--- src/rtl/timer_pkg.sv ---
// Shared definitions for the countdown timer path: FSM encoding and default sizing.
package timer_pkg;

    typedef enum logic [1:0] {
        ST_IDLE   = 2'd0,
        ST_RUN    = 2'd1,
        ST_PAUSED = 2'd2,
        ST_DONE   = 2'd3
    } timer_state_e;

    // 1 s timebase at 50 MHz.
    localparam int unsigned TICK_DIV_DEFAULT = 50_000_000;
    // 99:59 expressed in seconds.
    localparam int unsigned MAX_SEC_DEFAULT  = 5999;
    localparam int unsigned SEC_W_DEFAULT    = 13;

endpackage

--- src/rtl/tick_prescaler.sv ---
// Divides clock_in into a single-cycle enable. Counts 0..TICK_DIV-1 while en is
// high, holds its partial count while en is low, and reports the wrap cycle.
module tick_prescaler
    import timer_pkg::*;
#(
    parameter int unsigned TICK_DIV = TICK_DIV_DEFAULT
) (
    input  logic clock_in,
    input  logic clear,
    input  logic en,
    input  logic restart,
    output logic tick
);

    localparam logic [31:0] LAST_CNT = 32'(TICK_DIV - 1);

    logic [31:0] cnt_q;
    logic [31:0] cnt_d;

    // Combinational wrap flag; the caller registers it, so it lands one edge later.
    assign tick = en && (cnt_q == LAST_CNT);

    // Next count: restart wins, otherwise advance or wrap only while enabled.
    always_comb begin
        cnt_d = cnt_q;
        if (restart) begin
            cnt_d = '0;
        end else if (en) begin
            cnt_d = tick ? '0 : cnt_q + 32'd1;
        end
    end

    // Counter register with synchronous clear.
    always_ff @(posedge clock_in) begin
        if (clear) begin
            cnt_q <= '0;
        end else begin
            cnt_q <= cnt_d;
        end
    end

endmodule

--- src/rtl/countdown_timer_ctrl.sv ---
// Countdown timer controller: FSM, seconds register and registered outputs.
//
//   state     | meaning
//   ----------+-------------------------------------------------------------
//   ST_IDLE   | loaded or cleared, waiting for start (needs remaining != 0)
//   ST_RUN    | prescaler counting, remaining decrements on each wrap
//   ST_PAUSED | prescaler frozen with its partial count, waiting for start
//   ST_DONE   | expired, alarm held until load or clear
module countdown_timer_ctrl
    import timer_pkg::*;
#(
    parameter int unsigned TICK_DIV = TICK_DIV_DEFAULT,
    parameter int unsigned MAX_SEC  = MAX_SEC_DEFAULT,
    parameter int unsigned W        = SEC_W_DEFAULT
) (
    input  logic         clock_in,
    input  logic         clear,
    input  logic         load,
    input  logic [W-1:0] load_value,
    input  logic         start,
    input  logic         pause,
    output logic [W-1:0] remaining,
    output logic         tick,
    output logic         running,
    output logic         done,
    output logic         alarm
);

    localparam logic [W-1:0] MAX_SEC_W = W'(MAX_SEC);

    timer_state_e state_q, state_d;
    logic [W-1:0] rem_q, rem_d;
    logic         tick_q, tick_d;
    logic         done_q, done_d;
    logic         running_q, alarm_q;
    logic         pre_restart;
    logic         pre_tick;
    logic         load_ok;

    tick_prescaler #(
        .TICK_DIV (TICK_DIV)
    ) u_prescaler (
        .clock_in (clock_in),
        .clear    (clear),
        .en       (state_q == ST_RUN),
        .restart  (pre_restart),
        .tick     (pre_tick)
    );

    assign load_ok = load && ((state_q == ST_IDLE) || (state_q == ST_DONE));

    // Next-state logic: load beats start/pause; a wrap on the final second wins over pause.
    always_comb begin
        state_d     = state_q;
        rem_d       = rem_q;
        tick_d      = 1'b0;
        done_d      = 1'b0;
        pre_restart = 1'b0;
        if (load_ok) begin
            rem_d   = (load_value > MAX_SEC_W) ? MAX_SEC_W : load_value;
            state_d = ST_IDLE;
        end else begin
            case (state_q)
                ST_IDLE: begin
                    if (start && (rem_q != '0)) begin
                        state_d     = ST_RUN;
                        pre_restart = 1'b1;
                    end
                end
                ST_RUN: begin
                    if (pre_tick) begin
                        tick_d = 1'b1;
                        if (rem_q != '0) begin
                            rem_d = rem_q - W'(1);
                        end
                    end
                    if (pre_tick && (rem_q <= W'(1))) begin
                        state_d = ST_DONE;
                        done_d  = 1'b1;
                    end else if (pause) begin
                        state_d = ST_PAUSED;
                    end
                end
                ST_PAUSED: begin
                    if (start) begin
                        state_d = ST_RUN;
                    end
                end
                default: ;
            endcase
        end
    end

    // State and output registers; clear dominates everything.
    always_ff @(posedge clock_in) begin
        if (clear) begin
            state_q   <= ST_IDLE;
            rem_q     <= '0;
            tick_q    <= 1'b0;
            done_q    <= 1'b0;
            running_q <= 1'b0;
            alarm_q   <= 1'b0;
        end else begin
            state_q   <= state_d;
            rem_q     <= rem_d;
            tick_q    <= tick_d;
            done_q    <= done_d;
            running_q <= (state_d == ST_RUN);
            alarm_q   <= (state_d == ST_DONE);
        end
    end

    assign remaining = rem_q;
    assign tick      = tick_q;
    assign done      = done_q;
    assign running   = running_q;
    assign alarm     = alarm_q;

endmodule

--- config.mk ---
export PLATFORM = ihp-sg13g2
export DESIGN_NAME = countdown_timer_ctrl
export DESIGN_NICKNAME = d
export VERILOG_FILES = /design/src/rtl/timer_pkg.sv /design/src/rtl/tick_prescaler.sv /design/src/rtl/countdown_timer_ctrl.sv
export SDC_FILE = /design/constraint.sdc
export NUM_CORES = 1
export LEC_CHECK = 0
export BUFFER_PORTS_ARGS = -buffer_cell sg13g2_buf_2
export CORE_MARGIN = 18
export CORE_UTILIZATION = 45
export CTS_CLUSTER_DIAMETER = 40
export DETAILED_ROUTE_END_ITERATION = 6
export GPL_ROUTABILITY_DRIVEN = 0
export HOLD_SLACK_MARGIN = 0.15
export PLACE_DENSITY = 0.69
export SLEW_MARGIN = 5
export SYNTH_ARGS = -nofsm -noshare
export SYNTH_HDL_FRONTEND = slang
export SYNTH_SLANG_ARGS = --single-unit
export TNS_END_PERCENT = 5
--- constraint.sdc ---
create_clock -name clock_in -period 1.2 [get_ports clock_in]
set_input_delay 0.24 -clock clock_in [delete_from_list [all_inputs] [get_ports clock_in]]
set_output_delay 0.24 -clock clock_in [all_outputs]
set_load 0.05 [all_outputs]
==> results.md, run 1 <==
- Status: finished with violations
- Failing checks: negative setup slack
- Ant diodes: 0
- Synthesis-to-layout area growth: 35.9%
- Critical Path Start: u_prescaler.cnt_q[15]$_SDFFE_PP0P_
- Synth Instances: 307
- Worst-margin pin slew: 0.225 ns
- GR peak layer: Metal2
- Die W: 142 um
- Mean area per synthesized cell: 16.6 um2
- Pin count of the biggest net entering global routing: 9
- Max_cap viols: 0
- Die H: 142 um
- CTS H-tree depth: 3
- Hold Buf Count CTS: 0
- Tap cells: 0
- CTS sink cnt: 51
- Metal3 Use GR: 10.9%
- DRT Pass-1 Iters: 4
- Slew HR: 91.0%
- Final WS setup: -0.274 ns
- Worst skew pair latency: 0.24 ns
- #FFs+latches synth: 51
- Slew Viols, Final: 0
- Crit-path max FO: 8
- Fin util: 64.1%
- Period Utilization, post-route: 123%
- Max Root-Sink Buffers: 2
- HPWL after detailed placement: 8.05 mm
- Grt ovf: 0
- CTS tree: done
- Fmax: 678 MHz
- Die ar.: 0.0203 mm2
- Max-fanout violation count: 0
- Pwr per Cell Area: 510 mW/mm2
- Final setup fails: 38
- RSZ-0062 raised after global routing: yes
- Post-synth cell types: 30
- Post-route setup TNS: -4.69 ns
- Crit path kind: reg -> reg
- Clock-pin slew on the worst setup and hold paths: 0.05 ns
- Vias: 2711
- Port-buffer cells: 34
- Placement Cell Area: 0.00651 mm2
- YS warnings: 1
- Core area: 0.0108 mm2
- Crit path to: remaining[11]$_SDFFE_PP0P_
- Final hold slack: 0.187 ns
- Initial antenna violation count: 0
- IO Pins: 35
- Synthesized cell area: 0.00509 mm2
- R2r setup slk: -0.27 ns
- Worst reg2reg path depth: 7
- Global routing usage on Metal2: 19.4%
- Clock skew: 0.00634 ns
- R2r endpoint: remaining[11]$_SDFFE_PP0P_
- Leak: 0.268 uW
- First-pass GRT wire length: 16.9 mm
- TritonCTS buffer count: 9
- Root Buffer: buf_4
- Layout net count: 518
- Routed Antenna Nets: 0
- Grt Metal4 use: 0%
- Most frequent cells in the layout: 84 x buf_1, 51 x tiehi, 50 x buf_2, 38 x dfrbpq_1, 31 x nor2_1
- Post-Route WL: 10.2 mm
- Rows: 27
- Vias in the first global route: 2918
- Post-DR vias/cell: 5.37
- Fin cells: 505
- Post-route DRC: 0
- WL per Instance: 20.2 um
- Max IR drop VDD: 4070 uV
- GRT Overall Usage: 7.34%
- DRT iter0 DRCs: 163
- Worst path required time: 1.31 ns
- HP Class: in -> reg
- Most common cell after layout, fill and taps aside: buf_1
- Fin crit period: 1.47 ns
- Fin area: 0.00691 mm2
- Final Hold Viols: 0
- Critical path data arrival time: 1.58 ns
- Endpoint class of the critical path: register
- Placed cell count: 484
- Share of cells above drive strength 1: 22.0%
- Seq/Total Area, Yosys: 49.1%
- Startpoint types: register
- Initial Util: 47.2%
- RR Startpoint: u_prescaler.cnt_q[15]$_SDFFE_PP0P_
-- Yosys cell counts, drive strengths merged --
master | n | area, um2
a21o | 3 | 38.1
a21oi | 12 | 109
a221oi | 6 | 87.1
a22oi | 2 | 21.7
and2 | 6 | 54.4
and3 | 3 | 38.1
and4 | 2 | 30.8
buf | 8 | 65.3
dfrbpq | 51 | 2500
inv | 16 | 87.1
mux2 | 1 | 18.1
nand2 | 21 | 152
nand2b | 8 | 72.6
nand3 | 16 | 145
nand3b | 1 | 12.7
nand4 | 18 | 196
nor2 | 40 | 290
nor2b | 4 | 36.3
nor3 | 10 | 90.7
nor4 | 12 | 196
o21ai | 16 | 145
or2 | 5 | 45.4
or3 | 3 | 38.1
or4 | 3 | 43.5
tiehi | 1 | 7.26
xnor2 | 18 | 261
xor2 | 21 | 305
-- stage by stage --
step | power (uW) | setup WS (ns)
finish | 3520 | -0.274
global route | 3650 | -0.349
CTS | 3520 | -0.212
detailed placement | 2820 | -0.249
global placement | 2820 | -0.191
floorplan | 2660 | -0.136
-- worst min-delay path by stage --
stage	startpoint	endpoint	slack, ns	cells after the start
floorplan	u_prescaler.cnt_q[31]$_SDFFE_PP0P_	u_prescaler.cnt_q[31]$_SDFFE_PP0P_	0.30	2
global placement	remaining[12]$_SDFFE_PP0P_	remaining[12]$_SDFFE_PP0P_	0.35	2
detailed placement	remaining[12]$_SDFFE_PP0P_	remaining[12]$_SDFFE_PP0P_	0.36	2
CTS	clear	remaining[7]$_SDFFE_PP0P_	0.18	2
global route	clear	tick$_SDFF_PP0_	0.16	2
finish	load_value[2]	remaining[2]$_SDFFE_PP0P_	0.19	3
-- cell families after synthesis --
family          Yosys count  synth area share (%)
buf+inv                  24                  3.00
mux                       1                 0.357
other cells               1                 0.143
flops                    51                  49.1
compound gates           39                  7.88
simple gates            152                  28.4
xor+xnor                 39                  11.1
-- per-layer routing --
| metal | up-vias | wire, um |
|---|---|---|
| Metal5 | - | 0 |
| Metal4 | 0 | 239 |
| Metal3 | 56 | 4200 |
| Metal2 | 1200 | 5780 |
| Metal1 | 1455 | - |
-- area by class of cell --
class	instances	area [um2]
clock inverters	5	27.2
clock buffers	11	145
flip-flops and latches	51	2520
inverters	16	87.1
repair buffers	140	1190
multi-input cells	231	2570
fillers	583	3860
tie cells	51	370
-- power breakdown --
group          switching [uW]  internal (uW)  total, uW
Clock                     398            308        706
Combinational             284            159        443
Sequential               17.4           2360       2370
-- repair_timing --
item | 4_1_cts | 5_1_grt
setup buffers | 5 | 0
endpoints found under the setup margin | 45 | 50
gates resized for setup | 20 | 24
pin swaps | 22 | 4
-- registers in the layout, indices dropped and copies added, names as in the netlist --
register and flops:
running 1, u_prescaler.cnt_q 32, tick 1, alarm 1
state_q 2, done 1, remaining 13
-- worst max-delay path: stages, from the launching register on --
cell and delay [ns]:
dfrbpq_2 0.19, and4_1 0.18, nand4_1 0.20, or4_1 0.25, buf_8 0.11, or4_1 0.21, xor2_1 0.11, o21ai_1 0.09
Note: power is estimated with default switching activity, not from simulation.
==> run 2: changes to the inputs <==
--- a/config.mk
+++ b/config.mk
@@ -7,12 +7,12 @@
 export LEC_CHECK = 0
 export BUFFER_PORTS_ARGS = -buffer_cell sg13g2_buf_2
 export CORE_MARGIN = 18
-export CORE_UTILIZATION = 45
+export CORE_UTILIZATION = 35
 export CTS_CLUSTER_DIAMETER = 40
 export DETAILED_ROUTE_END_ITERATION = 6
 export GPL_ROUTABILITY_DRIVEN = 0
 export HOLD_SLACK_MARGIN = 0.15
-export PLACE_DENSITY = 0.69
+export PLACE_DENSITY = 0.56
 export SLEW_MARGIN = 5
 export SYNTH_ARGS = -nofsm -noshare
 export SYNTH_HDL_FRONTEND = slang
==> run 2 against run 1 <==
The flow still finishes with violations (negative setup slack). Highest routed layer unchanged. Flip-flop and latch count is the same. Maximum frequency is essentially flat. Core utilization shrank 15 points. Hold slack lost 0.0077 ns. Die area grew 21%. Clock skew shrank 0.00083 ns. Critical path type unchanged. Critical endpoint unchanged. Sequential power is essentially flat.
==> results.md, run 2 (synthesis results as in run 1) <==
- Worst reg2reg path depth: 7
- Pwr per Cell Area: 511 mW/mm2
- CTS tree: done
- HPWL after detailed placement: 7.90 mm
- Most frequent cells in the layout: 87 x buf_1, 51 x tiehi, 50 x buf_2, 40 x dfrbpq_1, 38 x nor2_1
- Endpoint class of the critical path: register
- Max FFs per register: 32
- Worst skew pair latency: 0.24 ns
- Final hold slack: 0.180 ns
- Leak: 0.471 uW
- Sequential share of power: 67.1%
- Post-DR vias/cell: 5.17
- Fin area: 0.00692 mm2
- DR WL Metal3: 4.27 mm
- Worst path required time: 1.32 ns
- Tap cells: 0
- First-pass GRT wire length: 16.5 mm
- Core area: 0.0141 mm2
- Rows: 31
- Layout net count: 521
- Clock share of power: 20.2%
- Grt ovf: 0
- Hold Path Sink: remaining[11]$_SDFFE_PP0P_
- Fmax: 678 MHz
- Max IR drop VDD: 9460 uV
- Largest reg by FF count: u_prescaler.cnt_q
- WL per Instance: 20.0 um
- Root Buffer: buf_4
- IO Pins: 35
- Initial antenna violation count: 0
- Die ar.: 0.0245 mm2
- Initial Util: 36.2%
- Fin crit period: 1.47 ns
- Max-fanout violation count: 0
- CTS sink cnt: 51
- Crit-path cells: and4_2 -> nand4_1 -> or4_1 -> buf_8 -> or4_1 -> xor2_1 -> o21ai_1
- Clock-pin slew on the worst setup and hold paths: 0.05 ns
- Metal2 WL: 5.72 mm
- Critical Path Start: u_prescaler.cnt_q[4]$_SDFFE_PP0P_
- Vias: 2626
- Worst-margin pin slew: 0.222 ns
- Failing checks: negative setup slack
- Gate power share: 12.6%
- Post-route DRC: 0
- Status: finished with violations
- Critical path's largest stage delay: 0.27 ns
- Slew Viols, Final: 0
- Startpoint types: register
- Crit-path max FO: 6
- Clock skew: 0.00551 ns
- Critical path's most frequent cell: or4_1
- CTS H-tree depth: 3
- Top Metal Used: Metal4
- Port-buffer cells: 34
- R2r setup slk: -0.27 ns
- Overall Power: 3530 uW
- Final WS setup: -0.275 ns
- Share of cells above drive strength 1: 19.7%
- Die W: 157 um
- Fill cells: 859
- Reported net switching power: 704 uW
- Post-Route WL: 10.2 mm
- Synthesis-to-layout area growth: 36.0%
- Critical path data arrival time: 1.59 ns
- HP Class: in -> reg
- Max_cap viols: 0
- Most common cell after layout, fill and taps aside: buf_1
- R2r endpoint: remaining[11]$_SDFFE_PP0P_
- Die H: 157 um
- Switch share: 19.9%
- Routed wl Metal4: 160 um
- Ant diodes: 0
- Hold_sp: load_value[11]
- Internal: 2830 uW
- RR Startpoint: u_prescaler.cnt_q[4]$_SDFFE_PP0P_
- Pin count of the biggest net entering global routing: 9
- Final setup fails: 38
- Hold Crit Depth: 3
- Worst path slowest cell: or4_1
- Final Hold Viols: 0
- RSZ-0062 raised after global routing: yes
- Slew HR: 91.1%
- DRT Pass-1 Iters: 4
- Hold Buf Count CTS: 0
- Routed Antenna Nets: 0
- TritonCTS buffer count: 9
- Placement Cell Area: 0.00654 mm2
- Max Root-Sink Buffers: 2
- Period Utilization, post-route: 123%
- Vias in the first global route: 2739
- DRT iter0 DRCs: 138
- GRT Overall Usage: 5.85%
- Crit path kind: reg -> reg
==> run 2: cell types whose count changed in the layout (fill, tap and decap cells not counted), sizes merged <==
cell / change
buf: +3
==> run 2: power by group through the flow <==
| stage | Sequential (uW) | Combinational [uW] | Clock (uW) |
|---|---|---|---|
| after floorplan | 2490 | 172 | 0 |
| after global placement | 2410 | 419 | 0 |
| after detailed placement | 2410 | 418 | 0 |
| after CTS | 2370 | 424 | 743 |
| after global routing | 2370 | 495 | 803 |
| final | 2370 | 446 | 715 |
==> run 2: timing repair <==
| action | CTS | global route |
|---|---|---|
| endpoints found under the setup margin | 37 | 49 |
| setup buffers | 0 | 5 |
| resized for setup | 10 | 21 |
| pin swaps | 12 | 11 |
==> run 2: how the worst max path moves through the flow <==
stage | to | slack [ns] | depth (start not counted)
final | remaining[11]$_SDFFE_PP0P_ | -0.27 | 7
after global routing | remaining[10]$_SDFFE_PP0P_ | -0.38 | 8
after CTS | remaining[11]$_SDFFE_PP0P_ | -0.26 | 7
after detailed placement | remaining[6]$_SDFFE_PP0P_ | -0.24 | 7
after global placement | remaining[11]$_SDFFE_PP0P_ | -0.21 | 7
after floorplan | remaining[7]$_SDFFE_PP0P_ | -0.14 | 7
==> run 2: critical path, delay by kind of cell (launching register included) <==
family	cells	cell delay, ns
and+or+nand+nor	4	0.85
AOI/OAI and AO/OA	1	0.08
xor gates and xnor gates	1	0.11
buffers and inverters	1	0.11
DFF	1	0.20
==> run 2: final cells by class <==
class,instances,area (um2),share of cell area (%)
clock buffers,11,145,2.10
clock inverters,5,27.2,0.393
inverters,16,87.1,1.26
multi-input cells,231,2540,36.7
flip-flops and latches,51,2520,36.4
tie cells,51,370,5.35
repair buffers,143,1230,17.8
==> run 2: layer usage <==
layer | vias to the layer above | GRT usage, %
Metal1 | 1457 | -
Metal2 | 1139 | 15.1
Metal3 | 30 | 8.91
Metal4 | 0 | 0.113
Metal5 | - | 0
==> run 2: stage by stage <==
stage	TNS [ns]	cells	util [%]	worst slack, ns
3_3_place_gp	-4.29	487	46.5	-0.210
2_1_floorplan	-1.43	357	-	-0.136
3_5_place_dp	-4.89	487	46.5	-0.238
5_1_grt	-9.53	508	49.2	-0.375
4_1_cts	-4.78	503	48.1	-0.255
6_report	-5.28	508	49.2	-0.275
==> run 3: changes to the inputs <==
--- a/config.mk
+++ b/config.mk
@@ -10,9 +10,9 @@
 export CORE_UTILIZATION = 35
 export CTS_CLUSTER_DIAMETER = 40
 export DETAILED_ROUTE_END_ITERATION = 6
-export GPL_ROUTABILITY_DRIVEN = 0
 export HOLD_SLACK_MARGIN = 0.15
 export PLACE_DENSITY = 0.56
+export RECOVER_POWER = 50
 export SLEW_MARGIN = 5
 export SYNTH_ARGS = -nofsm -noshare
 export SYNTH_HDL_FRONTEND = slang
==> run 3 against run 2 <==
The flow still finishes with violations (negative setup slack). Largest power group unchanged. Hold slack hardly changed. Clock power hardly changed. Flip-flop and latch count stayed put.
==> results.md, run 3 (synthesis results as in run 1) <==
- Worst-margin pin slew: 0.227 ns
- Slew HR: 91.0%
- Core area: 0.0141 mm2
- Initial antenna violation count: 0
- Max-fanout violation count: 0
- Worst skew pair latency: 0.24 ns
- Pin count of the biggest net entering global routing: 9
- Fin area: 0.00690 mm2
- Vias: 2627
- CTS H-tree depth: 3
- Worst path required time: 1.32 ns
- DR WL Metal3: 4.25 mm
- Final Hold Viols: 0
- HP Class: in -> reg
- Leak: 0.471 uW
- Port-buffer cells: 34
- Clock-pin slew on the worst setup and hold paths: 0.05 ns
- Fmax: 678 MHz
- RR Startpoint: u_prescaler.cnt_q[4]$_SDFFE_PP0P_
- Share of cells above drive strength 1: 17.7%
- Crit-path max FO: 6
- Root Buffer: buf_4
- Crit path kind: reg -> reg
- Largest reg by FF count: u_prescaler.cnt_q
- Crit path to: remaining[11]$_SDFFE_PP0P_
- Ant diodes: 0
- Initial Util: 36.2%
- Tap cells: 0
- Max IR drop VDD: 9460 uV
- Most common cell after layout, fill and taps aside: buf_1
- IO Pins: 35
- TritonCTS buffer count: 9
- CTS tree: done
- Die ar.: 0.0245 mm2
- Status: finished with violations
- Critical Path Start: u_prescaler.cnt_q[4]$_SDFFE_PP0P_
- Die H: 157 um
- Grt ovf: 0
- Fin crit period: 1.48 ns
- Final WS setup: -0.275 ns
- Critical path data arrival time: 1.59 ns
- DRT Pass-1 Iters: 4
- Clock skew: 0.00551 ns
- Synthesis-to-layout area growth: 35.7%
- DRT iter0 DRCs: 134
- Pwr per Cell Area: 511 mW/mm2
- Die W: 157 um
- Routability cong.: 0.436
- Layout net count: 521
- Post-DR vias/cell: 5.17
- Post-route DRC: 0
- Fin util: 49.1%
- Slew Viols, Final: 0
- Top Metal Used: Metal4
- Final setup fails: 38
- HPWL after detailed placement: 7.90 mm
- Startpoint types: register
- Fin cells: 508
- Max FFs per register: 32
- Placed cell count: 487
- First-pass GRT wire length: 16.5 mm
- R2r setup slk: -0.28 ns
- Routed wl Metal4: 158 um
- Most frequent cells in the layout: 97 x buf_1, 51 x tiehi, 40 x dfrbpq_1, 40 x buf_2, 38 x nor2_1
- Worst reg2reg path depth: 7
- R2r endpoint: remaining[11]$_SDFFE_PP0P_
- Vias in the first global route: 2739
- Endpoint class of the critical path: register
- Failing checks: negative setup slack
- CTS sink cnt: 51
- GRT Overall Usage: 5.85%
- Rows: 31
- WL per Instance: 19.9 um
- Routed Antenna Nets: 0
- Max Root-Sink Buffers: 2
- RSZ-0062 raised after global routing: yes
- Metal2 WL: 5.71 mm
- Placement Cell Area: 0.00654 mm2
- Hold Buf Count CTS: 0
- Post-Route WL: 10.1 mm
- Period Utilization, post-route: 123%
- Max_cap viols: 0
==> run 3: changes by cell type in the layout (fill, tap and decap cells not counted) <==
| cell | previous run | this run |
|---|---|---|
| buf_2 | 50 | 40 |
| buf_1 | 87 | 97 |
==> run 3: critical path: stages, from the launching register on <==
cell and delay [ns]:
dfrbpq_1 0.20, and4_2 0.20, nand4_1 0.17, or4_1 0.27, buf_8 0.11, or4_1 0.21
xor2_1 0.11, o21ai_1 0.08
==> run 3: worst min path at each step <==
stage                                       startpoint  depth (start not counted)                            endpoint  slack (ns)
finish                                  load_value[11]                          3          remaining[11]$_SDFFE_PP0P_        0.18
global route                            load_value[11]                          3          remaining[11]$_SDFFE_PP0P_        0.17
CTS                                     load_value[11]                          3          remaining[11]$_SDFFE_PP0P_        0.17
detailed placement          remaining[12]$_SDFFE_PP0P_                          2          remaining[12]$_SDFFE_PP0P_        0.36
global placement            remaining[12]$_SDFFE_PP0P_                          2          remaining[12]$_SDFFE_PP0P_        0.36
floorplan           u_prescaler.cnt_q[31]$_SDFFE_PP0P_                          2  u_prescaler.cnt_q[31]$_SDFFE_PP0P_        0.30
==> run 3: final cells by class <==
| type | instances | area, um2 |
|---|---|---|
| Clock inverter | 5 | 27.2 |
| Multi-Input combinational cell | 231 | 2540 |
| Clock buffer | 11 | 145 |
| Sequential cell | 51 | 2520 |
| Timing Repair Buffer | 143 | 1210 |
| Inverter | 16 | 87.1 |
| Fill cell | 859 | 7160 |
| Tie cell | 51 | 370 |
==> run 3: stage by stage <==
step / setup WS (ns) / hold slack, ns / power (uW) / setup TNS [ns]
6_report: -0.275 / 0.180 / 3530 / -5.27
4_1_cts: -0.255 / 0.166 / 3540 / -4.78
2_1_floorplan: -0.136 / 0.299 / 2660 / -1.43
5_1_grt: -0.375 / 0.166 / 3660 / -9.53
3_5_place_dp: -0.238 / 0.357 / 2820 / -4.89
3_3_place_gp: -0.210 / 0.361 / 2820 / -4.29
==> run 3: repair_timing <==
item / CTS / global route
setup buffers: 0 / 5
endpoints found under the setup margin: 37 / 49
pin swaps: 12 / 11
resized for setup: 10 / 21
==> run 3: metal layers <==
layer   up-vias  track usage [%]
Metal1     1457                -
Metal4        0            0.113
Metal3       30             8.91
Metal2     1140             15.1
Metal5        -                0
==> run 3: where the power goes <==
group | total (uW) | internal, uW | switching [uW]
sequential | 2370 | 2360 | 15.5
combinational | 441 | 158 | 282
clock | 715 | 308 | 406
